### src/rtl/irq_ctrl_pkg.sv
// irq_ctrl_pkg: shared types and constants for the interrupt controller.
//   irq_state_t   - controller FSM states
//   REG_*         - register-port addresses
package irq_ctrl_pkg;

  typedef enum logic [1:0] {
    IDLE   = 2'd0,
    REQ    = 2'd1,
    ACTIVE = 2'd2
  } irq_state_t;

  localparam logic [1:0] REG_ENABLE    = 2'd0;
  localparam logic [1:0] REG_PENDING   = 2'd1;
  localparam logic [1:0] REG_ACTIVE_ID = 2'd2;

endpackage

### src/rtl/irq_arbiter.sv
// irq_arbiter: combinational source selector.
//   cand       in  candidate sources (pending & enabled)
//   last_grant in  ID of the most recently acknowledged source
//   sel_id     out selected source ID (valid when any = 1)
//   any        out at least one candidate present
// RR_EN = 0: lowest set index wins. RR_EN = 1: search starts at last_grant+1.
module irq_arbiter #(
  parameter int NUM_SRC = 4,
  parameter bit RR_EN   = 1'b0,
  parameter int ID_W    = $clog2(NUM_SRC)
) (
  input  logic [NUM_SRC-1:0] cand,
  input  logic [ID_W-1:0]    last_grant,
  output logic [ID_W-1:0]    sel_id,
  output logic               any
);

  always_comb begin
    int   start;
    int   idx;
    logic found;
    sel_id = '0;
    found  = 1'b0;
    start  = RR_EN ? (int'(last_grant) + 1) % NUM_SRC : 0;
    // Rotating scan; first hit from the start point wins.
    for (int k = 0; k < NUM_SRC; k++) begin
      idx = (start + k) % NUM_SRC;
      if (!found && cand[idx]) begin
        found  = 1'b1;
        sel_id = ID_W'(idx);
      end
    end
  end

  assign any = |cand;

endmodule

### src/rtl/irq_ctrl.sv
// irq_ctrl: NUM_SRC-input interrupt controller with a single
// request/ack/done handshake towards the core trap logic.
//   clk, rst        clock, synchronous active-high reset
//   src_i           interrupt lines (already synchronous)
//   reg_we/addr/wdata/rdata  register port: ENABLE, PENDING (W1C, edge only),
//                   ACTIVE_ID (read-only); rdata is combinational
//   irq_valid/irq_id  request and its source ID
//   irq_ack         core takes the trap (REQ only)
//   irq_done        core returned from the handler (ACTIVE only)
module irq_ctrl
  import irq_ctrl_pkg::*;
#(
  parameter int                 NUM_SRC   = 4,
  parameter logic [NUM_SRC-1:0] EDGE_MASK = {NUM_SRC{1'b1}},
  parameter bit                 RR_EN     = 1'b0,
  parameter int                 ID_W      = $clog2(NUM_SRC)
) (
  input  logic               clk,
  input  logic               rst,
  input  logic [NUM_SRC-1:0] src_i,
  input  logic               reg_we,
  input  logic [1:0]         reg_addr,
  input  logic [NUM_SRC-1:0] reg_wdata,
  output logic [NUM_SRC-1:0] reg_rdata,
  output logic               irq_valid,
  output logic [ID_W-1:0]    irq_id,
  input  logic               irq_ack,
  input  logic               irq_done
);

  irq_state_t         state_q, state_d;
  logic [ID_W-1:0]    irq_id_q, irq_id_d;
  logic [ID_W-1:0]    last_grant_q, last_grant_d;
  logic [NUM_SRC-1:0] enable_q, enable_d;
  logic [NUM_SRC-1:0] pending_q, pending_d;
  logic [NUM_SRC-1:0] src_q, src_d;
  logic [NUM_SRC-1:0] cand, w1c;
  logic [ID_W-1:0]    sel_id;
  logic               any, ack_take;

  assign cand     = pending_q & enable_q;
  assign ack_take = (state_q == REQ) && irq_ack;

  irq_arbiter #(.NUM_SRC(NUM_SRC), .RR_EN(RR_EN), .ID_W(ID_W)) u_arb (
    .cand      (cand),
    .last_grant(last_grant_q),
    .sel_id    (sel_id),
    .any       (any)
  );

  // State register plus all controller flops.
  always_ff @(posedge clk) begin
    if (rst) begin
      state_q      <= IDLE;
      irq_id_q     <= '0;
      last_grant_q <= ID_W'(NUM_SRC - 1);
      enable_q     <= '0;
      pending_q    <= '0;
      src_q        <= '0;
    end else begin
      state_q      <= state_d;
      irq_id_q     <= irq_id_d;
      last_grant_q <= last_grant_d;
      enable_q     <= enable_d;
      pending_q    <= pending_d;
      src_q        <= src_d;
    end
  end

  // Source tracking and software-visible registers.
  always_comb begin
    src_d        = src_i;
    enable_d     = enable_q;
    if (reg_we && reg_addr == REG_ENABLE) enable_d = reg_wdata;
    w1c          = (reg_we && reg_addr == REG_PENDING) ? reg_wdata : '0;
    last_grant_d = ack_take ? irq_id_q : last_grant_q;
    pending_d    = '0;
    for (int i = 0; i < NUM_SRC; i++) begin
      if (EDGE_MASK[i]) begin
        // Clear first, then set: a new edge beats a simultaneous clear.
        pending_d[i] = (pending_q[i] & ~(w1c[i] | (ack_take && irq_id_q == ID_W'(i))))
                     | (src_i[i] & ~src_q[i]);
      end else begin
        pending_d[i] = src_i[i];
      end
    end
  end

  // Next-state logic.
  always_comb begin
    state_d  = state_q;
    irq_id_d = irq_id_q;
    case (state_q)
      IDLE: if (any) begin
        state_d  = REQ;
        irq_id_d = sel_id;
      end
      // Ack takes precedence over a withdrawal in the same cycle.
      REQ: begin
        if (irq_ack)              state_d = ACTIVE;
        else if (!cand[irq_id_q]) state_d = IDLE;
      end
      ACTIVE: if (irq_done) state_d = IDLE;
      default: state_d = IDLE;
    endcase
  end

  // Outputs.
  always_comb begin
    irq_valid = (state_q == REQ);
    reg_rdata = '0;
    case (reg_addr)
      REG_ENABLE:    reg_rdata = enable_q;
      REG_PENDING:   reg_rdata = pending_q;
      REG_ACTIVE_ID: if (state_q != IDLE) reg_rdata[ID_W-1:0] = irq_id_q;
      default:       reg_rdata = '0;
    endcase
  end

  assign irq_id = irq_id_q;

endmodule

### config.mk
export PLATFORM = ihp-sg13g2
export DESIGN_NAME = irq_ctrl
export DESIGN_NICKNAME = d
export VERILOG_FILES = /design/src/rtl/irq_ctrl_pkg.sv /design/src/rtl/irq_arbiter.sv /design/src/rtl/irq_ctrl.sv
export SDC_FILE = /design/constraint.sdc
export NUM_CORES = 1
export LEC_CHECK = 0
export BUFFER_PORTS_ARGS = -buffer_cell sg13g2_buf_2
export CORE_AREA = 18 18 81 84
export DETAILED_ROUTE_END_ITERATION = 8
export DIE_AREA = 0 0 99 102
export MAX_ROUTING_LAYER = Metal4
export PLACE_DENSITY = 0.72
export SLEW_MARGIN = 40
export SYNTH_ARGS = -nofsm -noshare
export SYNTH_HDL_FRONTEND = slang
export SYNTH_HIERARCHICAL = 1
export SYNTH_SLANG_ARGS = --single-unit
### constraint.sdc
create_clock -name clk -period 1.1 [get_ports clk]
set_clock_uncertainty 0.15 [all_clocks]
set_input_delay 0.055 -clock clk [delete_from_list [all_inputs] [get_ports clk]]
set_output_delay 0.055 -clock clk [all_outputs]
set_load 0.005 [all_outputs]
**Word-level counts from Yosys, hierarchy flattened**

Index checks and enable logic that the tools add are counted.

- Register bits: 16
- Bits of input ports: 15
- Output and inout bits: 7
- Logic and storage cells: 78

- $lt $le $gt $ge: 1
- Equality and inequality tests: 10
- Multiplexer cells: 17
- Bitwise operators: 25
- Reduce and logical (&&, ||, !) cells: 20

Operator list:

| operator | number |
|---|---|
| 2-to-1 mux 2 bit | 7 |
| case mux 2 bit (3 select lines) | 2 |
| logical AND 1 bit | 10 |
| bitwise AND 1 bit | 8 |
| == test 2 bit, second input constant | 4 |
| inverter 1 bit | 8 |
| OR 1 bit | 8 |
| == test 2 x 1 -> 1 bit, second input constant | 3 |
| zero test 2 bit | 3 |
| 2-to-1 mux 1 bit | 5 |
| bitwise AND 4 bit | 1 |
| 2-to-1 mux 4 bit | 1 |
| != test 2 bit, second input constant | 2 |
| case mux 2 bit (2 select lines) | 1 |
| OR reduction 4 bit | 1 |
| zero test 1 bit | 3 |
| < comparator 2 x 3 -> 1 bit, second input constant | 1 |
| != test 3 bit, second input constant | 1 |
| AND reduction 3 bit | 1 |
| binary-select mux 1 bit (select 2 bit) | 1 |
| AND reduction 2 bit | 1 |
| nonzero test 2 bit | 1 |

**Logic depth before layout (Yosys ltp)**

Gate-level depths: netlist (run 1).

- Depth in word-level cells: 11
- Gate-level depth with buffers: 6
- Gate-level depth less buffers: 6

**Modules after synthesis**

The synthesis (run 1) kept the hierarchy.

By module, submodules not included:

| module | instances | cells each | area each (sq um) | sequential area each (sq um) |
|---|---|---|---|---|
| irq_ctrl | 1 | 112 | 1752.7 | 881.8 |
| irq_arbiter | 1 | 6 | 61.7 | 0.0 |

**Worst setup path before layout (run 1)**

OpenSTA, ideal clock, no wires.

- Path kind: register to register
- From: register pending_q[3]
- To: register state_q[0]
- Setup time: 0.119 ns
- Arrival time: 0.658 ns
- Required time: 0.831 ns
- Setup slack: 0.173 ns
- Cell stages (with the launch flop): 7
- Path buffers: 0
- Period minus slack after synthesis: 0.927 ns
- Cells stage by stage: dfrbpq_1 and2_1 nor2_2 nand3b_1 inv_1 nor3_1 a21o_1

- Elaborated cells on any way between the ends: 7
- Classes of those cells: eq/ne: 2; mux: 2; bitwise: 1; reduce/logical: 2

RTL lines:

| what | line | RTL |
|---|---|---|
| start, declared | irq_ctrl.sv:35 | `logic [NUM_SRC-1:0] pending_q, pending_d;` |
| start signal, assigned | irq_ctrl.sv:65 | `pending_q <= pending_d;` |
| bitwise AND 4 bit | irq_ctrl.sv:41 | `assign cand = pending_q & enable_q;` |
| named net cand[3] | irq_ctrl.sv:37 | `logic [NUM_SRC-1:0] cand, w1c;` |
| OR reduction 4 bit | irq_arbiter.sv:35 | `assign any = \|cand;` |
| named net any | irq_ctrl.sv:39 | `logic any, ack_take;` |
| != test 2 bit (no source line) | n/a |  |
| AND reduction 3 bit (no source line) | n/a |  |
| end signal, assigned | irq_ctrl.sv:61 | `state_q <= state_d;` |
| end, declared | irq_ctrl.sv:31 | `irq_state_t state_q, state_d;` |

The timed path passes the listed nets, and every way through them passes these cells. The select of a mux whose other input is x is not followed.
A chain may end at the register's enable or synchronous reset.

**Worst setup path in the final report (run 1)**

- From: input rst
- To: register src_q[2]

RTL lines:

| what | line | RTL |
|---|---|---|
| start, declared | irq_ctrl.sv:19 | `input logic rst,` |
| end signal, assigned | irq_ctrl.sv:66 | `src_q <= src_d;` |
| end, declared | irq_ctrl.sv:36 | `logic [NUM_SRC-1:0] src_q, src_d;` |

No word-level cell between the ends.

==> results of run 1 <==
-- through the flow --
step	instances	area, um^2
floorplan	127	1780
global placement	148	1950
detailed placement	148	1950
CTS	170	2280
global route	170	2290
finish	170	2290
-- state kept, by name, summed over array words and instances, names as in the netlist --
name / cells
src_q: 4
irq_id: 2
enable_q: 4
pending_q: 4
state_q: 2
-- layout make-up --
| class | instances | area [um^2] |
|---|---|---|
| Fill cell | 230 | 1720 |
| Multi-Input combinational cell | 81 | 795 |
| Sequential cell | 16 | 786 |
| Timing Repair Buffer | 42 | 488 |
| Tie cell | 16 | 116 |
| Inverter | 10 | 56.2 |
| Clock buffer | 5 | 45.4 |
-- per-layer routing --
| layer | global-route usage [%] | share of wire, % | vias to the layer above |
|---|---|---|---|
| Metal2 | 14.5 | 59 | 407 |
| Metal4 | 0 | 2.1 | 0 |
| Metal3 | 7.13 | 39 | 16 |
| Metal5 | - | 0 | - |
| Metal1 | - | - | 489 |
-- report_power, final --
group / total [mW] / internal, mW / switching [mW]
Combinational: 0.139 / 0.0806 / 0.0583
Clock: 0.214 / 0.0897 / 0.124
Sequential: 0.826 / 0.814 / 0.0111
Total: 1.18 / 0.985 / 0.194
-- worst max-delay path, stage by stage --
cell           delay (ps)
buf_2                  80
dlygate4sd3_1         400
nor2b_1                80
dlygate4sd3_1         380
-- cell usage in the layout (no fill, tap or decap) --
master and instances:
nor2b_1 9, a21o_1 3, or2_1 1, or2_2 1, buf_1 5, and2_2 3
inv_1 9, nand3b_1 3, nand3_1 6, inv_2 1, nor3_1 6, nand2_1 5
dlygate4sd3_1 16, nand2b_1 9, a21oi_1 11, dfrbpq_1 15, nor2_1 3, buf_2 26
nor2_2 2, tiehi 16, dfrbpq_2 1, o21ai_1 14, and2_1 2, a21oi_2 1
nor3_2 1, mux4_1 1
-- worst max path at each step --
| stage | cells after the start | end | slack [ps] | start |
|---|---|---|---|---|
| floorplan | 6 | state_q[0] | 170 | pending_q[3] |
| global placement | 6 | state_q[0] | 130 | pending_q[3] |
| detailed placement | 6 | irq_id[0] | 100 | enable_q[3] |
| CTS | 6 | pending_q[0] | 3 | src_i[0] |
| global route | 6 | irq_id[0] | 5 | enable_q[1] |
| finish | 4 | src_q[2] | 30 | rst |
-- repair_timing --
item / CTS / global route
endpoints found under the setup margin: 1 / 10
hold buffers: 17 / 4
resized for setup: 1 / 6
hold endpoints to repair: 13 / 5
setup buffers: 0 / 1
pin swaps: 0 / 1
==> flow_summary_export.csv, run 1 <==
group,metric,value,unit
grt,grt_remaining_overflow,0,
layout,syn2layout_area_growth,36.8,%
die,die_y,102,um
critical_path,r2r_cells,6,
routing,drt_iter0_markers,64,
critical_path,startpoint_type,"input pin",
timing,timing.setup.tns,0,ps
placed_design,post-place-ws,97.6,ps
synth,syn_inst,112,
routing,detail-route-antenna-nets,0,
grt,grt_pass1_vias,962,
layout,final_nets,187,
critical_path,r2r-end,"irq_id[0]",
power_and_ir_drop,p_total,1.18,mW
die,ioPinCount,22,
critical_path,cp_max_fo,6,
timing,max_slew_margin,92.4,%
synth,netlist_area,1670,um^2
die,fp-row-count,17,
cts,insertion_delay,180,ps
die,initial_utilization,41.7,%
worst_hold_path,hold_class,"in2reg",
die,core-area,4010,um^2
worst_hold_path,hold_end,"enable_q[1]",
grt,grt_usage,7.20,%
routing,vias,912,
worst_hold_path,hold-path-cell-count,4,
die,tap_cells,0,
cts,root_buffer,"buf_2",
run,max_cap_viol_count,0,
critical_path,critPathRequiredTime,1020,ps
cts,cts_max_level,2,
layout,drive_above_1_share,21.2,%
grt,grt_pass1_wl,5700,um
timing,whs,8.00,ps
worst_hold_path,hold_start,"reg_addr[0]",
die,dieArea,10100,um^2
critical_path,setup.worst_path.class,"in2reg",
timing,setup_violations,0,
timing,period_share,97.0,%
power_and_ir_drop,pwr_density_cell,515,nW/um^2
timing,drv_fanout,0,
placed_design,dp_hpwl,2330,um
cts,cts_buffer_depth,2,
synth,syn_avg_cell_area,14.9,um^2
routing,drtPass1Iterations,4,
grt,grt_max_degree,9,
timing,rsz0062_at_grt,"no",
cts,clk_pin_slew,50,ps
timing,period_minus_slack,1070,ps
timing,worst_slew_pin_slew,190,ps
placed_design,portBuffers,21,
routing,wl_metal3,1350,um
die,die_x,99,um
critical_path,r2r_start,"enable_q[1]",
cts,cts_num_sinks,16,
timing,drv_slew,0,
routing,wire_per_inst,20.3,um
cts,numCtsBuffers,5,
routing,totalWireLength,3450,um
timing,hold_viol_final,0,
routing,viasPerCell,5.36,
layout,utilization,57.0,%
power_and_ir_drop,leakage,119,nW
routing,drc_errors,0,
routing,wl_metal4,73,um
timing,max_freq,0.937,GHz
grt,antenna_found_initial,0,
synth,yosysWarnings,4,
cts,cts_tree,"built",
placed_design,routabilityCongestion,0.559,
layout,diodes,0,
routing,metal2Wirelength,2030,um
critical_path,critPathArrivalTime,990,ps
critical_path,end_kind,"register",
critical_path,rrSetupSlack,110,ps
power_and_ir_drop,vdd_ir_drop_max,0.00235,V
status,status,"finished clean",
timing,setup_ws,32.5,ps
Power figures use the tool's default switching activity.
==> inputs of run 2 (changes only) <==
- ABC_AREA: not set -> 1
- CELL_PAD_IN_SITES_DETAIL_PLACEMENT: not set -> 0
- CELL_PAD_IN_SITES_GLOBAL_PLACEMENT: not set -> 1
- CORE_AREA: 18 18 81 84 -> not set
- CORE_UTILIZATION: not set -> 42
- DIE_AREA: 0 0 99 102 -> not set
- PLACE_DENSITY: 0.72 -> 0.82
==> flow_summary_export.csv, run 2 <==
group,metric,value,unit
timing,rsz0062_at_grt,"yes",
cts,clk_pin_slew,50,ps
timing,drv_fanout,0,
layout,syn2layout_area_growth,38.5,%
status,status,"finished clean",
die,fp-row-count,16,
placed_design,portBuffers,21,
grt,grt_remaining_overflow,0,
synth,syn_avg_cell_area,13.7,um^2
routing,drtPass1Iterations,4,
synth,yosysWarnings,4,
grt,grt_pass1_vias,954,
layout,final_common_cell,"buf_2",
cts,cts_num_sinks,16,
timing,setup_violations,0,
timing,period_minus_slack,1070,ps
placed_design,place_inst,163,
placed_design,post-place-ws,-37.7,ps
cts,cts_tree,"built",
die,tap_cells,0,
timing,setup_ws,25.8,ps
die,die_y,98.2,um
grt,grt_pass1_wl,5500,um
cts,insertion_delay,190,ps
die,dieArea,9640,um^2
layout,layout_common_cells,"buf_2 (27), nand2_1 (17), tiehi (16)",
worst_hold_path,hold_class,"in2reg",
run,max_cap_viol_count,0,
grt,antenna_found_initial,0,
placed_design,dpl-instance-area,2010,um^2
layout,top_regs,"enable_q x4, pending_q x4, src_q x4",
routing,detail-route-antenna-nets,0,
die,ioPinCount,22,
power_and_ir_drop,pwr_density_cell,533,nW/um^2
timing,period_share,97.7,%
routing,drc_errors,0,
timing,max_freq,0.931,GHz
routing,totalWireLength,3360,um
die,core-area,3800,um^2
critical_path,critPathRequiredTime,1010,ps
timing,drv_slew,0,
critical_path,end_kind,"register",
routing,viasPerCell,4.93,
layout,final_nets,201,
routing,wl_metal3,1420,um
layout,drive_above_1_share,32.1,%
die,initial_utilization,44.1,%
timing,whs,34.0,ps
power_and_ir_drop,vdd_ir_drop_max,0.00619,V
routing,vias,908,
routing,wl_metal4,129,um
synth,syn_inst,122,
timing,max_slew_margin,94.3,%
cts,root_buffer,"buf_2",
critical_path,setup.worst_path.class,"reg2reg",
grt,grt_max_degree,9,
timing,timing.setup.tns,0,ps
placed_design,routabilityCongestion,0.560,
cts,numCtsBuffers,5,
layout,diodes,0,
timing,hold_viol_final,0,
layout,fin_cells,184,
critical_path,cp_max_fo,3,
cts,cts_buffer_depth,2,
power_and_ir_drop,leakage,106,nW
synth,netlist_area,1680,um^2
die,die_x,98.2,um
placed_design,dp_hpwl,2570,um
routing,wire_per_inst,18.3,um
timing,worst_slew_pin_slew,142,ps
routing,drt_iter0_markers,45,
critical_path,startpoint_type,"register",
grt,grt_usage,7.69,%
layout,fin_area,2320,um^2
routing,metal2Wirelength,1810,um
critical_path,critPathArrivalTime,990,ps
cts,cts_max_level,2,
run 2: changes by cell type in the layout (fill, tap and decap cells not counted), sizes merged, moves of 2 or more:
cell         previous run  this run
or2                     2         0
and2                    5         0
nor2                    5        13
nand2b                  9         4
nand3b                  3         1
buf                    31        35
nor2b                   9         5
nor3                    7         2
dlygate4sd3            16        13
nand2                   5        27
a21o                    3         0
inv                    10        20
run 2: worst max-delay path, cell delays in order (launching register included):
cell	delay, ps
dfrbpq_2	200
nand2_2	50
inv_2	40
nor2_2	60
nand3b_1	130
a21oi_1	110
o21ai_1	60
nand2_1	50
nand2_2	50
a21oi_2	60
run 2: area by class of cell:
cell class / count / area (um^2)
Clock buffer: 5 / 45.4
Timing Repair Buffer: 43 / 470
Inverter: 20 / 140
Sequential cell: 16 / 795
Tie cell: 16 / 116
Multi-Input combinational cell: 84 / 757
Fill cell: 219 / 1480
run 2: per-stage QoR:
stage | utilization (%) | power [mW]
after floorplan | - | 0.930
after global placement | 52.9 | 0.987
after detailed placement | 52.9 | 0.990
after CTS | 60.3 | 1.24
after global routing | 61.1 | 1.29
final | 61.1 | 1.24
run 2: power breakdown:
| part | internal, mW | total, mW | switching, mW |
|---|---|---|---|
| Clock | 0.0899 | 0.219 | 0.129 |
| Sequential | 0.831 | 0.850 | 0.0195 |
| Combinational | 0.0868 | 0.169 | 0.0819 |
run 2: path summary, 6_finish.rpt:
| kind | startpoint | end | slack [ps] | cells after the start |
|---|---|---|---|---|
| max | pending_q[3] | state_q[1] | 30 | 9 |
| min | reg_addr[1] | enable_q[1] | 30 | 4 |
| max reg2reg | pending_q[3] | state_q[1] | 30 | 9 |
| min reg2reg | src_q[3] | pending_q[3] | 150 | 2 |
run 2: routing by layer:
metal | GRT usage [%] | up-vias | part of all wire (%)
Metal5 | - | - | 0
Metal4 | 0 | 0 | 3.8
Metal3 | 7.66 | 16 | 42
Metal2 | 15.4 | 387 | 54
Metal1 | - | 505 | -
run 2: repair_timing:
action | CTS | global route
pin swaps | 4 | 4
hold endpoints to repair | 14 | 0
setup buffers | 3 | 0
gates resized for setup | 1 | 13
hold buffers | 13 | 0
setup endpoints to repair | 3 | 7
==> inputs of run 3 (changes only) <==
- MAX_ROUTING_LAYER: Metal4 -> not set
==> flow_summary_export.csv, run 3 (synthesized netlist as in run 2, its figures left out) <==
group,metric,value,unit
run,max_cap_viol_count,0,
timing,drv_slew,0,
worst_hold_path,hold_start,"reg_addr[1]",
routing,vias,917,
timing,hold_viol_final,0,
die,initial_utilization,44.1,%
layout,top_regs,"enable_q x4, pending_q x4, src_q x4",
cts,cts_max_level,2,
critical_path,worstSetupStartpoint,"pending_q[3]",
routing,detail-route-antenna-nets,0,
status,status,"finished clean",
routing,drt_iter0_markers,31,
cts,numCtsBuffers,5,
cts,cts_buffer_depth,2,
cts,cts_tree,"built",
worst_hold_path,hold_end,"enable_q[1]",
layout,multi_input_area,757,um^2
power_and_ir_drop,vdd_ir_drop_max,0.00620,V
grt,grt_max_degree,9,
die,core-area,3800,um^2
grt,antenna_found_initial,0,
routing,viasPerCell,4.98,
timing,timing.setup.tns,0,ps
layout,nFillCells,219,
routing,drtPass1Iterations,4,
timing,rsz0062_at_grt,"yes",
critical_path,critPathRequiredTime,1010,ps
critical_path,cp_max_fo,3,
cts,clk_pin_slew,50,ps
timing,period_share,97.6,%
layout,fin_area,2320,um^2
critical_path,rrSetupSlack,30,ps
timing,max_slew_margin,94.4,%
placed_design,routabilityCongestion,0.455,
placed_design,post-place-ws,-37.7,ps
grt,grt_pass1_vias,947,
layout,layout_common_cells,"buf_2 (27), nand2_1 (17), tiehi (16)",
placed_design,place_inst,163,
timing,setup_violations,0,
placed_design,dpl-instance-area,2010,um^2
placed_design,portBuffers,21,
die,tap_cells,0,
critical_path,setup.worst_path.class,"reg2reg",
layout,syn2layout_area_growth,38.5,%
die,dieArea,9640,um^2
layout,drive_above_1_share,32.1,%
layout,fin_cells,184,
routing,drc_errors,0,
placed_design,dp_hpwl,2570,um
power_and_ir_drop,pwr_density_cell,534,nW/um^2
critical_path,r2r-end,"state_q[1]",
critical_path,critPathArrivalTime,990,ps
die,fp-row-count,16,
timing,setup_ws,26.0,ps
timing,period_minus_slack,1070,ps
cts,root_buffer,"buf_2",
grt,grt_remaining_overflow,0,
die,die_x,98.2,um
timing,worst_slew_pin_slew,141,ps
routing,totalWireLength,3380,um
die,ioPinCount,22,
timing,max_freq,0.931,GHz
layout,ff_latch_area,795,um^2
worst_hold_path,hold_class,"in2reg",
grt,grt_usage,5.51,%
critical_path,r2r_cells,9,
timing,drv_fanout,0,
power_and_ir_drop,leakage,106,nW
critical_path,startpoint_type,"register",
layout,diodes,0,
worst_hold_path,hold-path-cell-count,4,
routing,wire_per_inst,18.4,um
layout,final_common_cell,"buf_2",
critical_path,r2r_start,"pending_q[3]",
grt,grt_pass1_wl,5490,um
layout,final_nets,201,
cts,insertion_delay,190,ps
critical_path,end_kind,"register",
cts,cts_num_sinks,16,
die,die_y,98.2,um
## run 3: cell counts in the layout (fill, tap and decap cells not counted)
No cell type changed its count.
## run 3: worst max-delay path by stage
stage	end	slack [ps]	depth (start not counted)
after floorplan	irq_id[0]	130	7
after global placement	state_q[1]	40	9
final	state_q[1]	30	9
after global routing	state_q[0]	-6	6
after detailed placement	irq_id[0]	-40	7
after CTS	state_q[1]	5	9
## run 3: where the power goes
part / internal [mW] / switching, mW
clock: 0.0899 / 0.131
sequential: 0.831 / 0.0194
combinational: 0.0868 / 0.0820
total: 1.01 / 0.232
## run 3: metal layers
| metal | vias to the layer above | part of all wire [%] | track usage (%) | wire [um] |
|---|---|---|---|---|
| Metal4 | 4 | 2.0 | 0 | 67 |
| Metal1 | 506 | - | - | - |
| Metal5 | - | 0.27 | 0 | 9 |
| Metal2 | 389 | 56 | 15.4 | 1890 |
| Metal3 | 18 | 42 | 7.66 | 1410 |
## run 3: through the flow
step,total power [mW],utilization [%],hold slack (ps)
final,1.24,61.1,32.9
after global routing,1.29,61.1,42.4
after detailed placement,0.990,52.9,69.6
after floorplan,0.930,-,-45.1
after global placement,0.987,52.9,67.5
after CTS,1.24,60.3,26.6
## run 3: timing repair
action / in CTS / in global routing
hold buffers: 13 / 0
pin swaps: 4 / 4
resized for setup: 1 / 13
setup buffers: 3 / 0
endpoints found under the hold margin: 14 / 0
endpoints found under the setup margin: 3 / 7
## run 3: area by class of cell
| type | count | area share (%) |
|---|---|---|
| Sequential cell | 16 | 34.2 |
| Tie cell | 16 | 5.00 |
| Clock buffer | 5 | 1.95 |
| Timing Repair Buffer | 43 | 20.2 |
| Multi-Input combinational cell | 84 | 32.6 |
| Inverter | 20 | 6.02 |
## run 3: worst max-delay path, stage by stage, from the launching register on
cell      delay [ps]
dfrbpq_2         200
nand2_2           50
inv_2             40
nor2_2            60
nand3b_1         130
a21oi_1          110
o21ai_1           60
nand2_1           50
nand2_2           50
a21oi_2           60
